<file path="src/rtl/pipeline_hazard_ctrl.sv">
// Stall/flush sequencer for the five-stage pipeline: freeze on memory busywait,
// multi-cycle divide occupancy, branch redirect and load-use interlock.
module pipeline_hazard_ctrl #(
  parameter int unsigned DIV_CYCLES = 32
) (
  input  logic        clk,
  input  logic        rst_n,
  input  logic        imem_busywait_i,
  input  logic        dmem_busywait_i,
  input  logic [4:0]  id_rs1_i,
  input  logic [4:0]  id_rs2_i,
  input  logic        id_uses_rs1_i,
  input  logic        id_uses_rs2_i,
  input  logic [4:0]  ex_rd_i,
  input  logic        ex_mem_read_i,
  input  logic        branch_taken_i,
  input  logic        div_start_i,
  input  logic        clr_stall_count_i,
  output logic        pc_hold_o,
  output logic        if_id_hold_o,
  output logic        id_ex_hold_o,
  output logic        ex_mem_hold_o,
  output logic        mem_wb_hold_o,
  output logic        if_id_flush_o,
  output logic        id_ex_flush_o,
  output logic        ex_mem_flush_o,
  output logic        div_busy_o,
  output logic [15:0] stall_count_o
);

  typedef enum logic {
    S_RUN      = 1'b0,
    S_DIV_BUSY = 1'b1
  } state_e;

  localparam logic [15:0] DIV_LOAD = 16'(DIV_CYCLES - 32'd2);

  state_e      state_q, state_d;
  logic [15:0] cnt_q, cnt_d;
  logic [15:0] stall_cnt_q, stall_cnt_d;

  logic freeze;
  logic div_occupy;
  logic rs1_hit;
  logic rs2_hit;
  logic load_use;

  assign freeze     = imem_busywait_i | dmem_busywait_i;
  assign div_occupy = ((state_q == S_DIV_BUSY) && (cnt_q != 16'd0)) ||
                      ((state_q == S_RUN) && div_start_i);
  assign rs1_hit    = id_uses_rs1_i && (id_rs1_i == ex_rd_i);
  assign rs2_hit    = id_uses_rs2_i && (id_rs2_i == ex_rd_i);
  assign load_use   = ex_mem_read_i && (ex_rd_i != 5'd0) && (rs1_hit || rs2_hit);

  // Priority resolution of the hazard rules and next-state of the divide sequencer
  always_comb begin
    state_d        = state_q;
    cnt_d          = cnt_q;
    pc_hold_o      = 1'b0;
    if_id_hold_o   = 1'b0;
    id_ex_hold_o   = 1'b0;
    ex_mem_hold_o  = 1'b0;
    mem_wb_hold_o  = 1'b0;
    if_id_flush_o  = 1'b0;
    id_ex_flush_o  = 1'b0;
    ex_mem_flush_o = 1'b0;
    if (!rst_n || freeze) begin
      // Reset and busywait both park every stage; sequencer state is untouched.
      pc_hold_o     = 1'b1;
      if_id_hold_o  = 1'b1;
      id_ex_hold_o  = 1'b1;
      ex_mem_hold_o = 1'b1;
      mem_wb_hold_o = 1'b1;
    end else if (div_occupy) begin
      pc_hold_o      = 1'b1;
      if_id_hold_o   = 1'b1;
      id_ex_hold_o   = 1'b1;
      ex_mem_flush_o = 1'b1;
      if (state_q == S_RUN) begin
        state_d = S_DIV_BUSY;
        cnt_d   = DIV_LOAD;
      end else begin
        cnt_d = cnt_q - 16'd1;
      end
    end else if (state_q == S_DIV_BUSY) begin
      // Release cycle: EX/MEM captures the divider result, new DIV_START ignored.
      state_d = S_RUN;
    end else if (branch_taken_i) begin
      if_id_flush_o = 1'b1;
      id_ex_flush_o = 1'b1;
    end else if (load_use) begin
      pc_hold_o     = 1'b1;
      if_id_hold_o  = 1'b1;
      id_ex_flush_o = 1'b1;
    end else begin
      state_d = state_q;
    end
  end

  // Saturating stall-cycle counter, clear wins over increment
  always_comb begin
    stall_cnt_d = stall_cnt_q;
    if (clr_stall_count_i) begin
      stall_cnt_d = 16'd0;
    end else if (pc_hold_o && (stall_cnt_q != 16'hFFFF)) begin
      stall_cnt_d = stall_cnt_q + 16'd1;
    end else begin
      stall_cnt_d = stall_cnt_q;
    end
  end

  // State, divide down-counter and stall counter registers
  always_ff @(posedge clk or negedge rst_n) begin
    if (!rst_n) begin
      state_q     <= S_RUN;
      cnt_q       <= 16'd0;
      stall_cnt_q <= 16'd0;
    end else begin
      state_q     <= state_d;
      cnt_q       <= cnt_d;
      stall_cnt_q <= stall_cnt_d;
    end
  end

  assign div_busy_o    = (state_q == S_DIV_BUSY);
  assign stall_count_o = stall_cnt_q;

endmodule

</file>
<file path="config.mk">
export PLATFORM = asap7
export DESIGN_NAME = pipeline_hazard_ctrl
export DESIGN_NICKNAME = d
export VERILOG_FILES = /design/src/rtl/pipeline_hazard_ctrl.sv
export SDC_FILE = /design/constraint.sdc
export NUM_CORES = 1
export LEC_CHECK = 0
export BUFFER_PORTS_ARGS = -buffer_cell BUFx2_ASAP7_75t_R
export CORE_ASPECT_RATIO = 0.7
export CORE_UTILIZATION = 50
export CORNER = BC
export CTS_CLUSTER_SIZE = 40
export DETAILED_ROUTE_END_ITERATION = 8
export PLACE_DENSITY = 0.73
export SYNTH_ARGS = -nofsm -noshare
export SYNTH_HDL_FRONTEND = slang
export SYNTH_SLANG_ARGS = --single-unit
</file>
<file path="constraint.sdc">
# times in ps, capacitances in fF
create_clock -name clk -period 300 [get_ports clk]
set_input_delay 60 -clock clk [delete_from_list [all_inputs] [get_ports clk]]
set_output_delay 60 -clock clk [all_outputs]
set_load 2 [all_outputs]
</file>
==> results.txt, run 1 <==
hold-fix buffer count after cts: 0
die height: 8.67 um
Peak VDD IR: 2680 uV
site row count: 24
all-layer global routing usage: 7.85%
Slew Limit Fails: 0
DR WL M4: 83 um
largest delay contributor family on the critical path: simple AND/OR/NAND/NOR gates
Root Buffer: BUFx2
Post-layout nets: 350
Vias/cell: 6.67
Die ar.: 100 um2
final worst path period share: 96.3%
switching portion of total power: 34.0%
vias in the first global route: 2212
wire length on M2: 259 um
H-tree depth: 2
Relative slew margins: 79.2%
max_cap viols: 0
R2R depth: 6
synth-to-layout area growth: 23.6%
share of layout cells above drive strength 1: 38.7%
CP Launch Type: flip-flop
global-route wire length before repair: 1020 um
FF+latch count, synth: 33
CP Max Fanout: 14
Mapped Cells: 233
routed len/inst: 1.67 um
total number of vias: 2495
Hold Crit Class: primary input to asynchronous set/reset pin
CP endpoint kind: output pin
initial DRC count: 45
Power Density: 9980 nW/um2
Worst Skew: 3.48 ps
RSZ-0062 raised after global routing: no
Port-buffer cells: 49
Worst path depth: 6
critical path class: flip-flop to output pin
# diodes: 0
leak pwr: 21.9 nW
Top Ports: 50
NetSw: 0.133 mW
Worst-Margin Slew: 66.6 ps
M3 wire length: 260 um
drt total wl: 626 um
Achievable Freq: 3460 MHz
Worst path slowest cell: DFFASRHQNx1
Main synth FF type: DFFASRHQNx1
status: completed
Starting Density: 51.7%
Buffers & Inverters on Critical Path: 2
Final Hold Fails: 0
number of routed nets with antenna violations: 0
CTS Buffer Depth: 2
Pint: 0.259 mW
Tmin final: 289 ps
clock power share: 33.8%
asr flop ratio synth: 100%
most common library cell in the layout ignoring fill and taps: BUFx2
cts bufs inserted: 5
Yosys Warn Count: 1
Placer Congestion: 0.539
most frequent cells in the layout: BUFx2 (54), DFFASRHQNx1 (33), TIEHIx1 (33)
TritonCTS clock tree: built
combinational fraction of design power: 27.8%
clk slew on worst S/H paths: 26 ps
core region area: 61.6 um2
Worst EP arrival: 229 ps
CTS sink cnt: 33
sequential share of power: 38.4%
Worst-Skew Late Latency: 39 ps
first drt pass iteration count: 2
TNS Setup: 0 ps
die width: 11.5 um
largest net degree at the start of global routing: 25
WHS: 29.2 ps
DR DRC count: 0
Yosys cell types: 31
Setup-failing EPs final: 0
Detailed Place HPWL: 494 um
worst path cell trace: AND4x2 > AND4x2 > AOI21x1 > AOI21x1 > INVx3 > BUFx2
Synth Area per Inst: 0.137 um2
max incr delay on CP: 55 ps
fill cell total of the finished layout: 348
WP data required: 240 ps
Seq/Total Area, Yosys: 39.3%
synthesized area: 31.8 um2
grt ovf: 0
[logic make-up (layout without fill, tap and decap cells)]
kind of cell,after synthesis,after routing,synth area share [%]
AND/OR/NAND/NOR,97,97,29.2
AO/OA/AOI/OAI,46,46,15.7
buffers and inverters,39,100,7.06
flip-flops,33,33,39.3
XOR/XNOR,17,17,8.57
other,1,33,0.137
[flip-flops by register name, summed over array words and instances, names as in the netlist]
register,cells
cnt_q,16
stall_count_o,16
div_busy_o,1
[layer usage]
layer,part of all wire [%],GRT usage (%),vias up
M1,-,-,958
M2,41,19.6,1341
M3,42,13.0,170
M4,13,3.68,26
M5,3.5,2.52,0
M6,0,0,0
M7,0,0,-
[synthesized netlist by cell type (2+ instances only)]
cell type    number  area (um2)
AND2x2           14        1.22
OA21x2            6       0.612
AND5x1            5       0.583
BUFx6f            3       0.437
OR4x1             2       0.204
OAI21x1           5       0.583
AND4x2            9        1.05
NOR2x1           10       0.875
OR2x2             3       0.262
OA211x2           5       0.583
NAND2x1          11       0.962
OR3x1            14        1.22
INVx1            29        1.27
AOI211x1          3       0.525
BUFx2             5       0.365
OR5x1             3       0.350
AO21x1           19        1.66
AOI21x1           6       0.700
DFFASRHQNx1      33        12.5
AND4x1            6       0.612
XNOR2x2          16        2.57
AND3x1           17        1.49
[worst paths after layout]
path | from | to | slack (ps)
max | cnt_q[1] | if_id_hold_o | 11
min | rst_n | cnt_q[15] | 29
max reg2reg | stall_count_o[6] | stall_count_o[5] | 55
min reg2reg | cnt_q[3] | cnt_q[3] | 39
max in group asynchronous | rst_n | cnt_q[12] | 244
min in group clk | clr_stall_count_i | stall_count_o[13] | 32
[power groups by stage]
stage,Clock (mW),Sequential [mW],Combinational (mW)
2_1_floorplan,0,0.153,0.0834
3_3_place_gp,0,0.155,0.102
3_5_place_dp,0,0.155,0.102
4_1_cts,0.132,0.151,0.103
5_1_grt,0.138,0.152,0.114
6_report,0.133,0.151,0.109
[area by class of cell]
class,instances,area [um2],area share (%)
multi-input combinational,160,17.0,43.3
tie,33,1.44,3.67
tap,48,1.40,3.56
timing repair buffer,62,4.71,12.0
clock buffer,7,0.831,2.11
sequential,33,12.5,31.8
clock inverter,1,0.0875,0.222
inverter,30,1.34,3.41
[metrics by stage]
step	power [mW]	setup WS, ps	cells	instance area [um2]	util (%)
floorplan	0.236	40.1	265	33.2	-
global placement	0.257	42.2	361	38.0	61.6
detailed placement	0.258	41.2	361	38.0	61.6
CTS	0.386	0.632	369	38.9	63.1
global route	0.404	3.17	374	39.3	63.9
finish	0.393	11.0	374	39.3	63.9
[timing repair]
item,4_1_cts,5_1_grt
setup buffers,0,5
resized for setup,0,1
setup endpoints to repair,0,2
No activity file was read; power rests on OpenSTA's default activity.
==> run 2: changes to the inputs <==
- PLACE_DENSITY: 0.73 -> 0.75
==> results.txt, run 2 (synthesis gave the netlist of run 1 again) <==
Detailed Place HPWL: 502 um
setup bufs post-CTS: 0
Root Buffer: BUFx2
max_cap viols: 0
core region area: 61.6 um2
dpl ws: 43.1 ps
final worst path period share: 96.9%
R2R setup slack: 37 ps
initial DRC count: 83
CTS Buffer Depth: 2
TNS Setup: 0 ps
# diodes: 0
grt ovf: 0
Worst-Margin Slew: 64.5 ps
TritonCTS clock tree: built
share of layout cells above drive strength 1: 37.3%
Port-buffer cells: 49
CP Launch Type: flip-flop
CTS sink cnt: 33
total number of vias: 2505
drt total wl: 632 um
die width: 11.5 um
Power Density: 9910 nW/um2
fill cell total of the finished layout: 330
Top Ports: 50
hold-fix buffer count after cts: 0
site row count: 24
critical path class: flip-flop to output pin
synth-to-layout area growth: 21.7%
Post-Place Cell Area: 37.8 um2
Peak VDD IR: 2930 uV
Tmin final: 291 ps
Slew Limit Fails: 0
most common library cell in the layout ignoring fill and taps: BUFx2
Worst EP arrival: 231 ps
CP Max Fanout: 7
DP Cell Count: 359
CP endpoint kind: output pin
vias in the first global route: 2233
PnR worst setup slack: 9.21 ps
number of routed nets with antenna violations: 0
WP data required: 240 ps
total power: 0.384 mW
leak pwr: 21.1 nW
Final Cell Area: 38.7 um2
Placer Congestion: 0.544
Hold Crit Class: primary input to flip-flop
cts bufs inserted: 5
fin util: 62.9%
routed len/inst: 1.72 um
DR DRC count: 0
global-route wire length before repair: 1050 um
status: completed
H-tree depth: 2
Die ar.: 100 um2
hold path cells: 2
Worst-Skew Late Latency: 39 ps
Relative slew margins: 79.9%
R2R depth: 7
WHS: 33.7 ps
Final Hold Fails: 0
largest net degree at the start of global routing: 18
Worst Skew: 3.45 ps
Achievable Freq: 3440 MHz
Post-CTS Resized: 0
most frequent cells in the layout: BUFx2 (54), DFFASRHQNx1 (33), TIEHIx1 (33)
RSZ-0062 raised after global routing: no
first drt pass iteration count: 2
all-layer global routing usage: 8.01%
Setup-failing EPs final: 0
Final Non-Filler Cells: 367
Starting Density: 51.7%
Vias/cell: 6.83
Post-layout nets: 343
clk slew on worst S/H paths: 24 ps
die height: 8.67 um
run 2: worst paths after layout:
check | startpoint | to
min reg2reg | cnt_q[3] | cnt_q[3]
min in group asynchronous | rst_n | div_busy_o
max in group asynchronous | rst_n | stall_count_o[13]
max | cnt_q[0] | pc_hold_o
max reg2reg | cnt_q[0] | cnt_q[9]
min | clr_stall_count_i | stall_count_o[12]
run 2: critical path, stage by stage, from the launching register on:
cell,delay [ps]
DFFASRHQNx1,61
AND4x2,43
AND4x2,32
AOI21x1,10
AOI21x1,15
INVx2,11
BUFx2,18
run 2: power breakdown:
group / switching (mW) / internal (mW) / total, mW
clock: 0.0621 / 0.0695 / 0.132
combinational: 0.0491 / 0.0489 / 0.0980
sequential: 0.0206 / 0.134 / 0.154
total: 0.132 / 0.252 / 0.384
run 2: cell type report:
class	count	area, um2	area share [%]
Tie cell	33	1.44	3.73
Timing Repair Buffer	55	4.10	10.6
Inverter	30	1.33	3.43
Clock buffer	7	0.831	2.15
Multi-Input combinational cell	160	17.0	44.0
Tap cell	48	1.40	3.62
Sequential cell	33	12.5	32.3
Clock inverter	1	0.0875	0.226
run 2: layer usage:
metal	track usage, %	wire [um]	part of all wire, %
M7	0	0	0
M6	0	0	0
M5	2.56	25	4.0
M4	3.56	99	16
M3	13.4	265	42
M2	20.0	242	38
==> run 3: changes to the inputs <==
- BUFFER_PORTS_ARGS: -buffer_cell BUFx2_ASAP7_75t_R -> -buffer_cell BUFx3_ASAP7_75t_R
- CAP_MARGIN: default -> 10
==> results.txt, run 3 (synthesis gave the netlist of run 1 again) <==
status: completed
routed len/inst: 1.67 um
TNS Setup: 0 ps
Worst Skew: 2.67 ps
CP endpoint kind: output pin
Post-CTS Resized: 0
critical path class: flip-flop to output pin
cts bufs inserted: 5
site row count: 24
clk slew on worst S/H paths: 21 ps
WP data required: 240 ps
number of routed nets with antenna violations: 0
leak pwr: 22.8 nW
synth-to-layout area growth: 24.7%
Final Hold Fails: 0
Die ar.: 100 um2
Top Ports: 50
Worst-Skew Late Latency: 37 ps
combinational fraction of design power: 30.7%
drt total wl: 621 um
Slew Limit Fails: 0
Placer Congestion: 0.534
NetSw: 0.122 mW
total number of vias: 2513
share of layout cells above drive strength 1: 38.1%
Detailed Place HPWL: 485 um
Worst-Margin Slew: 64.2 ps
most frequent cells in the layout: BUFx3 (58), DFFASRHQNx1 (33), TIEHIx1 (33)
switching portion of total power: 34.6%
CTS sink cnt: 33
CP Launch Type: flip-flop
Starting Density: 51.7%
first drt pass iteration count: 2
hold-fix buffer count after cts: 0
Post-layout nets: 348
initial DRC count: 75
all-layer global routing usage: 7.72%
most common library cell in the layout ignoring fill and taps: BUFx3
vias in the first global route: 2273
Achievable Freq: 3470 MHz
Relative slew margins: 79.9%
Setup-failing EPs final: 0
CP Max Fanout: 10
Final Non-Filler Cells: 371
max_cap viols: 0
fin util: 64.4%
WHS: 19.9 ps
clock power share: 26.4%
final worst path period share: 96.0%
Root Buffer: BUFx2
largest net degree at the start of global routing: 24
R2R setup slack: 51 ps
grt ovf: 0
R2R depth: 9
# diodes: 0
global-route wire length before repair: 1030 um
Tmin final: 288 ps
RSZ-0062 raised after global routing: no
DR DRC count: 0
Worst EP arrival: 228 ps
Pint: 0.231 mW
Power Density: 8920 nW/um2
DP Cell Count: 360
sequential share of power: 42.9%
Hold Crit Class: primary input to asynchronous set/reset pin
Peak VDD IR: 2820 uV
die height: 8.67 um
Port-buffer cells: 49
CTS Buffer Depth: 2
H-tree depth: 2
Vias/cell: 6.77
TritonCTS clock tree: built
core region area: 61.6 um2
die width: 11.5 um
## run 3: cell count changes in the layout (fill, tap and decap cells not counted)
cell and delta:
BUFx3 +52, BUFx2 -48, BUFx12 -2, BUFx6f +2, BUFx8 +1, INVx4 -1
## run 3: power groups by stage
stage	Clock, mW	Sequential [mW]	Combinational, mW
floorplan	0	0.153	0.0834
global placement	0	0.155	0.106
detailed placement	0	0.155	0.106
CTS	0.0952	0.152	0.107
global route	0.0994	0.153	0.114
finish	0.0935	0.152	0.109
## run 3: critical path, stage by stage (launching register included)
cell,delay (ps)
DFFASRHQNx1,55
AND4x2,40
AND4x2,32
AOI21x1,11
AOI21x1,15
INVx2,16
BUFx3,19
## run 3: path summary, 6_finish.rpt
| path | startpoint | to |
|---|---|---|
| worst min register to register | cnt_q[3] | cnt_q[3] |
| max in group asynchronous | rst_n | stall_count_o[5] |
| worst max register to register | cnt_q[1] | cnt_q[2] |
| worst max-delay path | cnt_q[1] | if_id_hold_o |
| worst min-delay path | rst_n | cnt_q[14] |
| min in group clk | clr_stall_count_i | stall_count_o[12] |
## run 3: per-stage QoR
stage / cell area, um2 / power [mW] / worst slack, ps
final: 39.7 / 0.354 / 12.1
after global routing: 39.7 / 0.366 / 3.69
after CTS: 39.3 / 0.354 / 0.977
after detailed placement: 38.7 / 0.262 / 40.9
after global placement: 38.7 / 0.261 / 42.4
after floorplan: 33.2 / 0.236 / 40.1
## run 3: what timing repair did
item / 4_1_cts / 5_1_grt
pin swaps: 1 / 0
setup endpoints to repair: 1 / 1
setup buffers: 0 / 4
gates cloned: 0 / 0
## run 3: layer usage
layer  share of wire, %  global-route usage, %  vias to the layer above  routed length (um)
M7                    0                      0                        -                   0
M3                   43                   13.2                      161                 264
M4                   13                   3.88                       30                  79
M6                    0                      0                        0                   0
M2                   41                   18.8                     1369                 255
M1                    -                      -                      953                   -
M5                  3.4                   2.31                        0                  21
## run 3: cell type report
cell class | instances | area, um2
fill | 344 | 21.9
multi-input combinational | 160 | 17.0
sequential | 33 | 12.5
timing repair buffer | 60 | 5.37
tie | 33 | 1.44
tap | 48 | 1.40
inverter | 30 | 1.33
clock buffer | 7 | 0.612
